### src/rtl/pdp11_iopage_pkg.sv
// Shared constants and types for the PDP-11 I/O-page bridge: page base,
// bridge state encoding and well-known device offsets.
package pdp11_iopage_pkg;

  localparam logic [8:0]  IOPAGE_BASE = 9'o777;

  localparam logic [12:0] OFF_BOOTROM = 13'o13000;
  localparam logic [12:0] OFF_TTY     = 13'o17560;
  localparam logic [12:0] OFF_RK      = 13'o17400;

  typedef enum logic [1:0] {
    ST_IDLE    = 2'd0,
    ST_ACCESS  = 2'd1,
    ST_RELEASE = 2'd2
  } state_t;

  function automatic logic is_iopage(input logic [21:0] addr);
    return addr[21:13] == IOPAGE_BASE;
  endfunction

endpackage

### src/rtl/iopage_bridge_if.sv
// CPU-side request port of the I/O-page bridge.
//
// Handshake: the master raises bus_req with address/control/data stable and
// holds it until it sees a one-cycle bus_ack or bus_nxm pulse; bus_data_out is
// valid in the bus_ack cycle. The master must drop bus_req before a new cycle
// can start; a request that stays high after completion is not re-served.
interface iopage_bridge_if;
  logic [21:0] bus_addr;
  logic        bus_req;
  logic        bus_wr;
  logic        bus_byte_op;
  logic [15:0] bus_data_in;
  logic [15:0] bus_data_out;
  logic        bus_ack;
  logic        bus_nxm;

  modport master (
    output bus_addr, bus_req, bus_wr, bus_byte_op, bus_data_in,
    input  bus_data_out, bus_ack, bus_nxm
  );

  modport slave (
    input  bus_addr, bus_req, bus_wr, bus_byte_op, bus_data_in,
    output bus_data_out, bus_ack, bus_nxm
  );
endinterface

### src/rtl/iopage_select.sv
// Priority select over the device decode lines: the lowest-index asserting
// slot wins; multi_hit flags more than one decode at once.
module iopage_select #(
  parameter int NDEV = 4
) (
  input  logic [NDEV-1:0]    dev_decode,
  input  logic [16*NDEV-1:0] dev_data,
  output logic               sel_valid,
  output logic [15:0]        sel_data,
  output logic               multi_hit
);

  always_comb begin
    sel_valid = 1'b0;
    sel_data  = '0;
    // Scan downward so the lowest index is the last (winning) assignment.
    for (int i = NDEV - 1; i >= 0; i--) begin
      if (dev_decode[i]) begin
        sel_valid = 1'b1;
        sel_data  = dev_data[16*i +: 16];
      end
    end
    multi_hit = |(dev_decode & (dev_decode - NDEV'(1)));
  end

endmodule

### src/rtl/iopage_bridge.sv
// Bridge from the CPU request port to the I/O-page device strobes.
// Build option: IOPAGE_NXM_EN enables the no-decode timeout and bus_nxm abort.
module iopage_bridge
  import pdp11_iopage_pkg::*;
#(
  parameter int NDEV          = 4,
  parameter int ACCESS_CYCLES = 2,
  parameter int TIMEOUT       = 16
) (
  input  logic               clk,
  input  logic               reset,
  iopage_bridge_if.slave     bus,
  output logic [12:0]        iopage_addr,
  output logic               iopage_rd,
  output logic               iopage_wr,
  output logic               iopage_byte_op,
  output logic [15:0]        data_in,
  input  logic [NDEV-1:0]    dev_decode,
  input  logic [16*NDEV-1:0] dev_data,
  output logic               conflict,
  output state_t             state_dbg
);

  localparam int CNT_MAX = (TIMEOUT > ACCESS_CYCLES) ? TIMEOUT : ACCESS_CYCLES;
  localparam int CW      = $clog2(CNT_MAX + 1);
  localparam logic [CW-1:0] CAP_CNT = CW'(ACCESS_CYCLES - 1);
`ifdef IOPAGE_NXM_EN
  localparam logic [CW-1:0] TO_CNT  = CW'(TIMEOUT - 1);
`endif

  state_t      state_q, state_d;
  logic [CW-1:0] cnt_q, cnt_d;
  logic [12:0] addr_q, addr_d;
  logic        wr_q, wr_d;
  logic        byte_q, byte_d;
  logic [15:0] wdata_q, wdata_d;
  logic [15:0] rdata_q, rdata_d;
  logic        ack_q, ack_d;
  logic        nxm_q, nxm_d;
  logic        conflict_q, conflict_d;

  logic        sel_valid;
  logic [15:0] sel_data;
  logic        multi_hit;
  logic        start;
  logic        capture;
  logic        timeout;

  iopage_select #(.NDEV(NDEV)) u_select (
    .dev_decode (dev_decode),
    .dev_data   (dev_data),
    .sel_valid  (sel_valid),
    .sel_data   (sel_data),
    .multi_hit  (multi_hit)
  );

  always_comb begin
    start = (state_q == ST_IDLE) && bus.bus_req && is_iopage(bus.bus_addr);
`ifdef IOPAGE_NXM_EN
    capture = (state_q == ST_ACCESS) && sel_valid && (cnt_q >= CAP_CNT);
    timeout = (state_q == ST_ACCESS) && !sel_valid && (cnt_q >= TO_CNT);
`else
    // Without a timeout an undecoded access completes as a floating-bus zero.
    capture = (state_q == ST_ACCESS) && (cnt_q >= CAP_CNT);
    timeout = 1'b0;
`endif
  end

  // Next-state process.
  always_comb begin
    state_d = state_q;
    case (state_q)
      ST_IDLE:    if (start) state_d = ST_ACCESS;
      ST_ACCESS:  if (capture || timeout) state_d = ST_RELEASE;
      ST_RELEASE: if (!bus.bus_req) state_d = ST_IDLE;
      default:    state_d = ST_IDLE;
    endcase
  end

  // Datapath and registered-output next values.
  always_comb begin
    addr_d     = addr_q;
    wr_d       = wr_q;
    byte_d     = byte_q;
    wdata_d    = wdata_q;
    rdata_d    = rdata_q;
    cnt_d      = '0;
    ack_d      = capture;
    nxm_d      = timeout;
    conflict_d = conflict_q | (capture && multi_hit);
    if (start) begin
      addr_d  = bus.bus_addr[12:0];
      wr_d    = bus.bus_wr;
      byte_d  = bus.bus_byte_op;
      wdata_d = bus.bus_data_in;
    end
    if (state_q == ST_ACCESS && !capture && !timeout) cnt_d = cnt_q + CW'(1);
    if (capture) rdata_d = (!wr_q && sel_valid) ? sel_data : 16'h0000;
  end

  always_ff @(posedge clk) begin
    if (!reset) begin
      state_q    <= ST_IDLE;
      cnt_q      <= '0;
      addr_q     <= '0;
      wr_q       <= 1'b0;
      byte_q     <= 1'b0;
      wdata_q    <= '0;
      rdata_q    <= '0;
      ack_q      <= 1'b0;
      nxm_q      <= 1'b0;
      conflict_q <= 1'b0;
    end else begin
      state_q    <= state_d;
      cnt_q      <= cnt_d;
      addr_q     <= addr_d;
      wr_q       <= wr_d;
      byte_q     <= byte_d;
      wdata_q    <= wdata_d;
      rdata_q    <= rdata_d;
      ack_q      <= ack_d;
      nxm_q      <= nxm_d;
      conflict_q <= conflict_d;
    end
  end

  // Output process: strobes follow the state so they drop on the same edge.
  always_comb begin
    iopage_rd        = (state_q == ST_ACCESS) && !wr_q;
    iopage_wr        = (state_q == ST_ACCESS) && wr_q;
    iopage_byte_op   = (state_q == ST_ACCESS) && byte_q;
    iopage_addr      = addr_q;
    data_in          = wdata_q;
    bus.bus_data_out = rdata_q;
    bus.bus_ack      = ack_q;
    bus.bus_nxm      = nxm_q;
    conflict         = conflict_q;
    state_dbg        = state_q;
  end

endmodule

### src/flat_wrapper.sv
// flat-port wrapper written by rule: the top's interface ports become plain ports
module iopage_bridge_flat import pdp11_iopage_pkg::*;
#(
  parameter int NDEV          = 4,
  parameter int ACCESS_CYCLES = 2,
  parameter int TIMEOUT       = 16
)
  (clk, reset, iopage_addr, iopage_rd, iopage_wr, iopage_byte_op, data_in, dev_decode, dev_data, conflict, state_dbg, bus_bus_addr, bus_bus_req, bus_bus_wr, bus_bus_byte_op, bus_bus_data_in, bus_bus_data_out, bus_bus_ack, bus_bus_nxm);
  iopage_bridge_if bus_i ();
  input  logic clk;
  input  logic reset;
  output logic [12:0] iopage_addr;
  output logic iopage_rd;
  output logic iopage_wr;
  output logic iopage_byte_op;
  output logic [15:0] data_in;
  input  logic [NDEV-1:0] dev_decode;
  input  logic [16*NDEV-1:0] dev_data;
  output logic conflict;
  output state_t state_dbg;
  input wire logic [$bits(bus_i.bus_addr)-1:0] bus_bus_addr;
  input wire logic [$bits(bus_i.bus_req)-1:0] bus_bus_req;
  input wire logic [$bits(bus_i.bus_wr)-1:0] bus_bus_wr;
  input wire logic [$bits(bus_i.bus_byte_op)-1:0] bus_bus_byte_op;
  input wire logic [$bits(bus_i.bus_data_in)-1:0] bus_bus_data_in;
  output wire logic [$bits(bus_i.bus_data_out)-1:0] bus_bus_data_out;
  output wire logic [$bits(bus_i.bus_ack)-1:0] bus_bus_ack;
  output wire logic [$bits(bus_i.bus_nxm)-1:0] bus_bus_nxm;
  assign bus_i.bus_addr = bus_bus_addr;
  assign bus_i.bus_req = bus_bus_req;
  assign bus_i.bus_wr = bus_bus_wr;
  assign bus_i.bus_byte_op = bus_bus_byte_op;
  assign bus_i.bus_data_in = bus_bus_data_in;
  assign bus_bus_data_out = bus_i.bus_data_out;
  assign bus_bus_ack = bus_i.bus_ack;
  assign bus_bus_nxm = bus_i.bus_nxm;
  iopage_bridge #(.NDEV(NDEV), .ACCESS_CYCLES(ACCESS_CYCLES), .TIMEOUT(TIMEOUT)) u_core (.clk(clk), .reset(reset), .bus(bus_i), .iopage_addr(iopage_addr), .iopage_rd(iopage_rd), .iopage_wr(iopage_wr), .iopage_byte_op(iopage_byte_op), .data_in(data_in), .dev_decode(dev_decode), .dev_data(dev_data), .conflict(conflict), .state_dbg(state_dbg));
endmodule
### config.mk
export PLATFORM = asap7
export DESIGN_NAME = iopage_bridge_flat
export DESIGN_NICKNAME = d
export VERILOG_FILES = /design/src/rtl/pdp11_iopage_pkg.sv /design/src/rtl/iopage_bridge_if.sv /design/src/rtl/iopage_select.sv /design/src/rtl/iopage_bridge.sv /design/src/flat_wrapper.sv
export SDC_FILE = /design/constraint.sdc
export NUM_CORES = 1
export LEC_CHECK = 0
export ABC_AREA = 1
export BUFFER_PORTS_ARGS = -buffer_cell BUFx2_ASAP7_75t_R
export CORE_MARGIN = 0.75
export CORE_UTILIZATION = 40
export CORNER = TC
export CTS_BUF_LIST = BUFx16f_ASAP7_75t_R
export DETAILED_ROUTE_END_ITERATION = 10
export GPL_TIMING_DRIVEN = 1
export HOLD_SLACK_MARGIN = 12.0
export PLACE_DENSITY = 0.69
export SETUP_SLACK_MARGIN = 40.0
export SYNTH_ARGS = -nofsm -noshare
export SYNTH_HDL_FRONTEND = slang
export SYNTH_SLANG_ARGS = --single-unit
### constraint.sdc
# times in ps, capacitances in fF
create_clock -name clk -period 350 [get_ports clk]
set_input_delay 52.5 -clock clk [delete_from_list [all_inputs] [get_ports clk]]
set_output_delay 52.5 -clock clk [all_outputs]
set_load 2 [all_outputs]
Word level (Yosys, flattened, before mapping)
Index checks and enable logic that the tools add are counted.
{"block": "word_totals", "register_bits": 56, "out_inout_bits": 53, "input_bits": 111}
{"block": "op_classes", "addsub": 2, "mux": 13, "n_reduce_logical": 15, "magnitude_cmp": 1, "n_eq_ne": 6, "bitwise_logic": 2}
{"op": "two-way mux 16 bit", "n": 5}
{"op": "== test 9 bit, second input constant", "n": 1}
{"op": "logical AND 1 bit", "n": 9}
{"op": "two-way mux 2 bit", "n": 3}
{"op": "one-hot mux 2 bit (3 select lines)", "n": 1}
{"op": "adder 5 x 1 -> 5 bit, second input constant", "n": 1}
{"op": ">= comparator 5 x 1 -> 1 bit, second input constant", "n": 1}
{"op": "AND 4 bit", "n": 1}
{"op": "two-way mux 1 bit", "n": 4}
{"op": "inequality test 2 x 1 -> 1 bit, second input constant", "n": 2}
{"op": "OR reduction 4 bit", "n": 1}
{"op": "subtractor 4 x 1 -> 4 bit, second input constant", "n": 1}
{"op": "AND reduction 3 bit", "n": 1}
{"op": "== test 2 x 1 -> 1 bit, second input constant", "n": 1}
{"op": "== test 2 bit, second input constant", "n": 1}
{"op": "zero test 1 bit", "n": 2}
{"op": "zero test 2 bit", "n": 1}
{"op": "inequality test 2 bit, second input constant", "n": 1}
{"op": "AND reduction 2 bit", "n": 1}
{"op": "OR 1 bit", "n": 1}

Logic depth before layout (Yosys ltp)
Gate-level depths: netlist of the first run.
{"block": "logic_depth", "word_depth": 6, "depth_mapped": 7}

Modules after synthesis
From an unflattened synthesis of the first run, not the netlist that was laid out.
{"block": "hier_totals", "hier_cells": 479, "area_unflattened_um2": 54.485}
{"module": "iopage_bridge", "cells_each": 313, "seq_area_each_um2": 16.330, "instances": 1, "area_each_um2": 38.768}
{"module": "iopage_select", "cells_each": 166, "seq_area_each_um2": 0.000, "instances": 1, "area_each_um2": 15.717}

Worst setup path before layout of the first run
Ideal clock, no wire load.
{"block": "synth_timing", "path_kind": "flip-flop to flip-flop", "from": "register u_core.state_q[0], in the netlist u_core.state_dbg[0]", "to": "register u_core.wdata_q[7], in the netlist u_core.data_in[7]", "t_arrival_ps": 213.4, "required_time_ps": 329.8, "stages_incl_launch_ff": 7, "path_slack_ps": 116.4, "setup_time_ps": 20.2, "path_buffers": 1, "cell_sequence": "DFFHQNx1 > AND2x2 > AND3x4 > NAND3x2 > BUFx6f > OAI21x1 > NOR2x2"}
{"block": "synth_via", "elab_chain_cells": 3}
{"element": "start, declared", "line_no": "iopage_bridge.sv:31", "source": "state_t state_q, state_d;"}
{"element": "start signal, assigned", "line_no": "iopage_bridge.sv:114", "source": "state_q <= state_d;"}
{"element": "zero test 2 bit", "line_no": "iopage_bridge.sv:58", "source": "start = (state_q == ST_IDLE) && bus.bus_req && is_iopage(bus.bus_addr);"}
{"element": "logical AND 1 bit (2 in a row)", "line_no": "iopage_bridge.sv:58"}
{"element": "end signal, assigned", "line_no": "iopage_bridge.sv:119", "source": "wdata_q <= wdata_d;"}
{"element": "end, declared", "line_no": "iopage_bridge.sv:36", "source": "logic [15:0] wdata_q, wdata_d;"}
Every way passes these cells.
A chain may end at the register's enable or synchronous reset.

Final worst setup path of the first run
Same ends and word-level chain as after synthesis.

==> flow_summary.toml, run 1 <==
[run_status]
status = "finished clean"

[route]
wl_um = 933
drc = 0
drt_iter0_markers = 31
first_pass_iters = 3
viasPerCell = 5.53
wl_per_cell_um = 1.49
ant_nets = 0
vias = 3474

[finish]
fin_cells = 628
nets = 657
antennaDiodeCount = 0
area_growth_syn_to_layout_pct = 28.9
finalInstanceArea_um2 = 64.6
drive_gt1_share_pct = 48.5

[sta]
final_hold_viol_count = 0
slew_viol_final = 0
setup_violations = 0
tns_ps = 0
hold_ws_ps = 34.7
slew_headroom_pct = 26.9
finalClockSkew_ps = 2.17
tightest_slew_ps = 234
rsz0062_at_grt = "no"
fin_crit_sh_pct = 78.5
fmax_mhz = 3640
fin_crit_ps = 275

[clock_network]
cts_resized = 0
numCtsBuffers = 5
cts_tree = "built"
cts_hold_buffers = 0
clk_latency_ps = 41
clk_pin_slew_ps = 13
post-cts-setup-buffers = 0
cts_root_buffer = "BUFx16f"
max-clock-path-buffers = 2
clkSinkCount = 56
cts-htree-levels = 2

[grt]
grt_pass1_vias = 3671
grt_max_degree = 25
grt_overflow = 0
grt_pass1_wl_um = 1630
grt_usage_pct = 7.55

[synthesis]
synth-compound-area-share_pct = 23.9
synthCells = 389
synth_warnings = 1
synth_seq_cells = 56
yosysTopAreaCell = "DFFHQNx1"
syn_area_um2 = 50.1
synth-xor-area-share_pct = 0
synth-adder-area-share_pct = 0
synth_comb_area_leader = "simple AND/OR/NAND/NOR gates"
seq_area_frac_synth_pct = 32.6
synthSimpleGateAreaFrac_pct = 32.3
synth_area_leaders = "DFFHQNx1 33%, AOI21x1 11%, OAI21x1 11%"
ys_types = 28
synth_top_area_share_pct = 32.6
avgSynthCellArea_um2 = 0.129

[worst_setup_path]
worstPathRequired_ps = 387
cp_slowest_stage_delay_ps = 72
reg2regPathDepth = 6
critical_path.cell_chain = "AND2x2 > AND3x4 > NAND3x2 > BUFx6f > AND2x2 > NOR2x2"
worstSetupPathType = "register to register"
cp_common_cell = "AND2x2"
endpoint_kind = "register"
r2r-start = "u_core.state_dbg[0]$_SDFFE_PN0P_"
critPathMaxFanout = 20
r2r_slack_ps = 75
cp.arrival_ps = 311
start_kind = "register"
cpMaxStageDelayCell = "DFFHQNx1"
timing.rr.end = "u_core.data_in[7]$_SDFFE_PN0P_"

[min_path]
min_to = "u_core.data_in[2]$_SDFFE_PN0P_"
hp-class = "primary input to register"
holdPathStages = 3
hp-start = "bus_bus_data_in[2]"

[floorplanning]
start_util_pct = 40.5
io_pins = 164
fp.dieArea_um2 = 161
die_w_um = 12.7
die_y_um = 12.7
row_count = 41
coreArea_um2 = 124

[placement]
numPortBuffers = 162
placed_area_um2 = 62.5
dp_hpwl_um = 810
place_congestion = 0.556
dp.cells = 621

[power_and_ir_drop]
power.total_uw = 450
leakage_nw = 60.7
cellPowerDensity_nw_per_um2 = 6980
irDropWorstVdd_v = 0.00537

[flow_run]
maxCapViolCount = 0
## per-stage QoR
| step | util, % | worst slack, ps |
|---|---|---|
| floorplan | - | 116 |
| global placement | 50.5 | 78.5 |
| detailed placement | 50.5 | 75.7 |
| CTS | 52.2 | 77.3 |
| global route | 52.2 | 66.5 |
| finish | 52.2 | 75.1 |
## layer usage
metal	up-vias	wire [µm]	GRT usage, %	part of all wire [%]
M1	1514	-	-	-
M2	1698	377	17.0	40
M3	211	403	13.8	43
M4	51	119	4.24	13
M5	0	33	2.12	3.5
M6	0	0	0	0
M7	-	0	0	0
## kinds of logic (layout without fill, tap and decap cells)
kind of cell           after synthesis  after routing
and+or+nand+nor                    147            147
AOI/OAI and AO/OA                  103            103
buffers and inverters               82            235
DFF                                 56             56
other                                1              5
## cell usage after synthesis
cell      instances
AND2x2           48
AND3x1            3
AND3x4            2
AND4x1            2
AO21x1            1
AOI21x1          48
BUFx12f           1
BUFx2             8
BUFx3             2
BUFx4f            1
BUFx6f           12
DFFHQNx1         56
INVx1            54
INVx2             2
INVx4             1
INVx5             1
NAND2x1          20
NAND3x1           6
NAND3x2          11
NOR2x1           35
NOR2x2            3
NOR3x2            1
OA21x2            4
OAI21x1          48
OAI22x1           2
OR2x2            15
OR3x1             1
TIELOx1           1
## layout make-up
| class | instances | area (µm²) |
|---|---|---|
| Timing Repair Buffer | 170 | 12.7 |
| Tie cell | 5 | 0.219 |
| Sequential cell | 56 | 16.3 |
| Clock inverter | 1 | 0.117 |
| Inverter | 58 | 2.67 |
| Fill cell | 687 | 59.2 |
| Multi-Input combinational cell | 250 | 28.2 |
| Clock buffer | 6 | 1.92 |
| Tap cell | 82 | 2.39 |
## report_power, final
part / total, mW / switching (mW) / internal [mW]
clock network: 0.192 / 0.0711 / 0.121
logic: 0.0668 / 0.0358 / 0.0309
registers: 0.192 / 0.000434 / 0.191
## worst max-delay path: cells and delay by family (launching register included)
| kind | cells | cell delay [ps] |
|---|---|---|
| flip-flops | 1 | 72 |
| buffers and inverters | 1 | 42 |
| AND/OR/NAND/NOR | 5 | 147 |
## registers in the layout, indices dropped and copies added, names as in the netlist
signal / flops
u_core.bus.bus_data_out: 16
u_core.byte_q: 1
u_core.data_in: 16
u_core.state_dbg: 2
u_core.iopage_addr: 13
u_core.cnt_q: 5
u_core.conflict: 1
u_core.wr_q: 1
u_core.bus.bus_ack: 1
## placed cells by master, fill, tap and decap left out, types with 3 or more instances in the layout
cell,Yosys,routed
NOR2x1,35,35
AND3x1,3,3
INVx1,54,54
AND2x2,48,48
BUFx3,2,4
BUFx6f,12,4
BUFx2,8,162
DFFHQNx1,56,56
OA21x2,4,4
NAND2x1,20,20
NAND3x1,6,6
NOR2x2,3,3
OR2x2,15,15
BUFx16f,0,6
OAI21x1,48,48
AOI21x1,48,48
NAND3x2,11,11
TIELOx1,1,5
## how the worst max path moves through the flow
| stage | slack (ps) | cells after the start | to | startpoint |
|---|---|---|---|---|
| 2_1_floorplan | 116 | 6 | u_core.data_in[7]$_SDFFE_PN0P_ | u_core.state_dbg[0]$_SDFFE_PN0P_ |
| 3_3_place_gp | 79 | 6 | u_core.data_in[7]$_SDFFE_PN0P_ | u_core.state_dbg[0]$_SDFFE_PN0P_ |
| 3_5_place_dp | 76 | 6 | u_core.data_in[7]$_SDFFE_PN0P_ | u_core.state_dbg[0]$_SDFFE_PN0P_ |
| 4_1_cts | 77 | 6 | u_core.data_in[7]$_SDFFE_PN0P_ | u_core.state_dbg[0]$_SDFFE_PN0P_ |
| 5_1_grt | 66 | 6 | u_core.data_in[7]$_SDFFE_PN0P_ | u_core.state_dbg[0]$_SDFFE_PN0P_ |
| 6_report | 75 | 6 | u_core.data_in[7]$_SDFFE_PN0P_ | u_core.state_dbg[0]$_SDFFE_PN0P_ |
No activity file was read; power rests on OpenSTA's default activity.
==> run 2: changes to the inputs <==
Settings changed: PLACE_DENSITY 0.69 to 0.71.
Clock period 350 ps to 240 ps, I/O delays scaled along.
==> run 2 against run 1 <==
  * Hold slack worse by 17 ps
  * First-iteration DRC count is 6.5% lower
  * Total power is 40% higher
  * Register-to-register slack worse by 54 ps
  * Die area stayed put
  * Largest power group unchanged
  * Clock skew is 0.55 ps higher
  * Clock power is 29% higher
  * Cell area is 7.6% higher
  * Largest cell class unchanged
==> flow_summary.toml, run 2 (same netlist as run 1, synthesis figures left out) <==
[sta]
slew_viol_final = 0
tns_ps = 0
finalClockSkew_ps = 2.73
fin_crit_sh_pct = 93.5
setup_violations = 0
fmax_mhz = 4460
tightest_slew_ps = 96.2
final_hold_viol_count = 0
slew_headroom_pct = 69.9
fin_crit_ps = 224
rsz0062_at_grt = "yes"
hold_ws_ps = 17.9

[grt]
grt_use_m4_pct = 5.26
grt_use_m3_pct = 14.2
grt_usage_pct = 7.88
globalRoutem2Util_pct = 17.0
grt_pass1_vias = 3844
grt_max_degree = 35
top_usage_layer = "M2"
grt_pass1_wl_um = 1680
grt_overflow = 0

[route]
wl_um = 992
ant_nets = 0
drt_iter0_markers = 29
wl_per_cell_um = 1.54
viasPerCell = 5.63
first_pass_iters = 2
vias = 3639
drc = 0

[power_and_ir_drop]
p_comb_share_pct = 16.2
irDropWorstVdd_v = 0.00775
leakage_nw = 73.5
power_frac_seq_pct = 44.5
power.internal_uw = 474
p_clk_share_pct = 39.3
cellPowerDensity_nw_per_um2 = 9050
switchingPower_uw = 155
sw_frac_of_total_pct = 24.6

[clock_network]
cts-htree-levels = 2
max-clock-path-buffers = 2
numCtsBuffers = 5
clkSinkCount = 56
clk_pin_slew_ps = 13
clk_latency_ps = 42
cts_root_buffer = "BUFx16f"
cts_tree = "built"

[floorplanning]
die_w_um = 12.7
start_util_pct = 40.5
io_pins = 164
row_count = 41
die_y_um = 12.7
coreArea_um2 = 124
fp.dieArea_um2 = 161

[finish]
final_cell_mix = "161 x BUFx2, 56 x DFFHQNx1, 53 x INVx1"
drive_gt1_share_pct = 51.6
fin_cells = 646
antennaDiodeCount = 0
layout_commonest_cell = "BUFx2"
area_growth_syn_to_layout_pct = 38.7
nets = 674

[worst_setup_path]
cp_slowest_stage_delay_ps = 53
cp_common_cell = "BUFx3"
worstPathRequired_ps = 204
cp.arrival_ps = 188
critical_path.cell_chain = "BUFx3 > INVx5 > NOR2x2 > INVx2 > NOR2x1 > BUFx3"
reg2regPathDepth = 7
worstPathBufferInverterCount = 4
worstSetupPathType = "register to primary output"
cp_num_cells = 6
endpoint_kind = "primary output"
critPathMaxFanout = 4
cpMaxStageDelayCell = "DFFHQNx1"
crit_family = "buffers and inverters"
start_kind = "register"

[placement]
numPortBuffers = 162
dp_hpwl_um = 800
place_congestion = 0.528
dp.cells = 628

[run_status]
status = "finished clean"

[min_path]
holdPathStages = 3
hp-class = "primary input to register"

[flow_run]
maxCapViolCount = 0
[run 2: cell count changes in the layout (fill, tap and decap cells not counted), moves of 3 or more]
cell     change
AND2x2      -23
AND2x4      +23
BUFx12f      +7
BUFx3        +6
BUFx6f       +5
INVx2        +3
NAND3x1      -5
NAND3x2      +5
[run 2: final timing paths]
path	from	to	slack (ps)
setup reg to reg	u_core.state_dbg[1]$_SDFFE_PN0P_	u_core.data_in[12]$_SDFFE_PN0P_	21
setup / recovery	u_core.state_dbg[1]$_SDFFE_PN0P_	iopage_byte_op	16
hold reg to reg	u_core.conflict$_SDFF_PN0_	u_core.conflict$_SDFF_PN0_	55
hold / removal	bus_bus_addr[11]	u_core.iopage_addr[11]$_SDFFE_PN0P_	18
[run 2: worst register-to-register path, stage by stage, from the launching register on]
cell,delay (ps)
DFFHQNx1,53
AND2x2,28
AND3x4,26
NAND3x2,24
BUFx6f,29
BUFx12f,21
OAI21x1,11
NOR2x1,14
[run 2: layout make-up]
type,count,area (µm²)
fill,636,54.3
multi-input combinational,250,30.3
sequential,56,16.3
timing repair buffer,187,15.8
inverter,58,2.71
tap,82,2.39
clock buffer,5,1.60
tie,5,0.219
clock inverter,3,0.175
[run 2: power groups by stage]
stage | logic (mW) | clock network (mW) | registers, mW
2_1_floorplan | 0.0643 | 0 | 0.287
3_3_place_gp | 0.0998 | 0 | 0.287
3_5_place_dp | 0.100 | 0 | 0.287
4_1_cts | 0.102 | 0.251 | 0.280
5_1_grt | 0.107 | 0.261 | 0.279
6_report | 0.102 | 0.247 | 0.280
[run 2: timing repair]
action,CTS,global route
gates resized for setup,39,19
hold buffers,0,0
endpoints found under the setup margin,47,52
setup buffers,5,0
pin swaps,5,5
gates cloned,5,0
[run 2: per-stage QoR]
stage / worst slack (ps) / util [%] / power (mW) / cell area, µm²
2_1_floorplan: 6.41 / - / 0.351 / 50.3
3_3_place_gp: 24.3 / 51.2 / 0.387 / 63.3
3_5_place_dp: 19.8 / 51.2 / 0.387 / 63.3
4_1_cts: 14.4 / 55.2 / 0.634 / 68.3
5_1_grt: 7.39 / 56.1 / 0.647 / 69.5
6_report: 15.6 / 56.1 / 0.629 / 69.5
[run 2: routing by layer]
layer  wire, µm  share of wire, %
M5           34               3.4
M4          150                15
M7            0                 0
M2          376                38
M6            0                 0
M3          430                43
==> run 3: changes to the inputs <==
Settings changed: PLACE_DENSITY 0.71 to 0.81.
==> run 3 against run 2 <==
  * Utilization up 1.1 points
  * Critical path type is now register to register
  * Sequential power about the same
  * Worst setup slack better by 0.47 ps
  * First-iteration DRC count up 28%
  * Flip-flop and latch count unchanged
  * Combinational power about the same
  * Non-clock buffer count up 5
  * Highest routed layer unchanged
==> flow_summary.toml, run 3 (same netlist as run 1, synthesis figures left out) <==
[route]
wl_per_cell_um = 1.57
drt_iter0_markers = 37
drc = 0
ant_nets = 0
first_pass_iters = 4
vias = 3711
wl_um = 1020
viasPerCell = 5.70

[grt]
grt_max_degree = 22
grt_pass1_wl_um = 1690
grt_pass1_vias = 3794
grt_usage_pct = 7.83
grt_overflow = 0

[worst_setup_path]
critPathMaxFanout = 10
cp.arrival_ps = 253
worstSetupPathType = "register to register"
r2r-start = "u_core.state_dbg[1]$_SDFFE_PN0P_"
crit_start = "u_core.state_dbg[1]$_SDFFE_PN0P_"
worstPathRequired_ps = 269
r2r_slack_ps = 16
start_kind = "register"
endpoint_kind = "register"

[sta]
setup_violations = 0
fin_crit_ps = 224
rsz0062_at_grt = "yes"
slew_viol_final = 0
fin_crit_sh_pct = 93.3
hold_ws_ps = 17.5
final_hold_viol_count = 0
slew_headroom_pct = 68.2
tightest_slew_ps = 102
fmax_mhz = 4470
tns_ps = 0
finalClockSkew_ps = 2.29

[floorplanning]
fp.dieArea_um2 = 161
die_w_um = 12.7
coreArea_um2 = 124
die_y_um = 12.7
start_util_pct = 40.5
io_pins = 164
row_count = 41

[clock_network]
clk_pin_slew_ps = 13
numCtsBuffers = 5
cts_tree = "built"
max-clock-path-buffers = 2
clk_latency_ps = 41
clkSinkCount = 56
cts-htree-levels = 2
cts_root_buffer = "BUFx16f"

[flow_run]
maxCapViolCount = 0

[placement]
dp_hpwl_um = 817
numPortBuffers = 162
place_congestion = 0.530

[min_path]
hp-class = "primary input to register"
hp-start = "bus_bus_data_in[5]"

[finish]
drive_gt1_share_pct = 51.3
antennaDiodeCount = 0
area_growth_syn_to_layout_pct = 41.4
layout_commonest_cell = "BUFx2"
nets = 679
fin_util_pct = 57.2
final_cell_mix = "159 x BUFx2, 56 x DFFHQNx1, 52 x INVx1"

[power_and_ir_drop]
irDropWorstVdd_v = 0.00924
leakage_nw = 78.4
cellPowerDensity_nw_per_um2 = 9760

[run_status]
status = "finished clean"
[run 3: final cells by class]
cell class                      count  area [µm²]
Inverter                           58        2.73
Sequential cell                    56        16.3
Clock buffer                        7        2.25
Tap cell                           82        2.39
Clock inverter                      1       0.102
Fill cell                         605        52.9
Tie cell                            5       0.219
Multi-Input combinational cell    250        29.9
Timing Repair Buffer              192        16.9
[run 3: worst max-delay path: stages (launching register included)]
cell and delay [ps]:
DFFHQNx1 53, BUFx3 25, INVx5 9, BUFx6f 18
NOR3x2 12, OAI21x1 17, NOR2x2 19, BUFx12f 27
NAND3x2 12, AOI21x1 12
[run 3: report_power, final]
| group | internal (mW) | switching, mW |
|---|---|---|
| Clock | 0.204 | 0.108 |
| Sequential | 0.279 | 0.000676 |
| Combinational | 0.0474 | 0.0527 |
[run 3: final timing paths]
check,to,cells after the start
worst max-delay path,u_core.bus.bus_data_out[8]$_SDFFE_PN0P_,9
worst min-delay path,u_core.data_in[5]$_SDFFE_PN0P_,3
worst max register to register,u_core.bus.bus_data_out[8]$_SDFFE_PN0P_,9
worst min register to register,u_core.conflict$_SDFF_PN0_,1
[run 3: metrics by stage]
step | power, mW | cell area (µm²) | setup slack (ps) | instances
CTS | 0.695 | 68.4 | 17.0 | 647
floorplan | 0.351 | 50.3 | 6.41 | 393
global route | 0.708 | 70.8 | 9.17 | 651
detailed placement | 0.387 | 63.3 | 26.1 | 629
finish | 0.691 | 70.8 | 16.1 | 651
global placement | 0.386 | 63.3 | 25.9 | 629
[run 3: per-layer routing]
layer	part of all wire, %	GRT usage (%)	vias up	wire [µm]
M4	16	5.35	45	159
M6	0	0	0	0
M5	2.4	1.73	0	25
M2	37	16.7	1876	381
M1	-	-	1558	-
M7	0	0	-	0
M3	45	14.7	232	458
[run 3: what timing repair did]
action,in CTS,in global routing
pin swaps,4,2
hold buffers,0,0
gates cloned,5,2
gates resized for setup,38,36
endpoints found under the hold margin,0,0
setup buffers,5,2
setup endpoints to repair,50,52
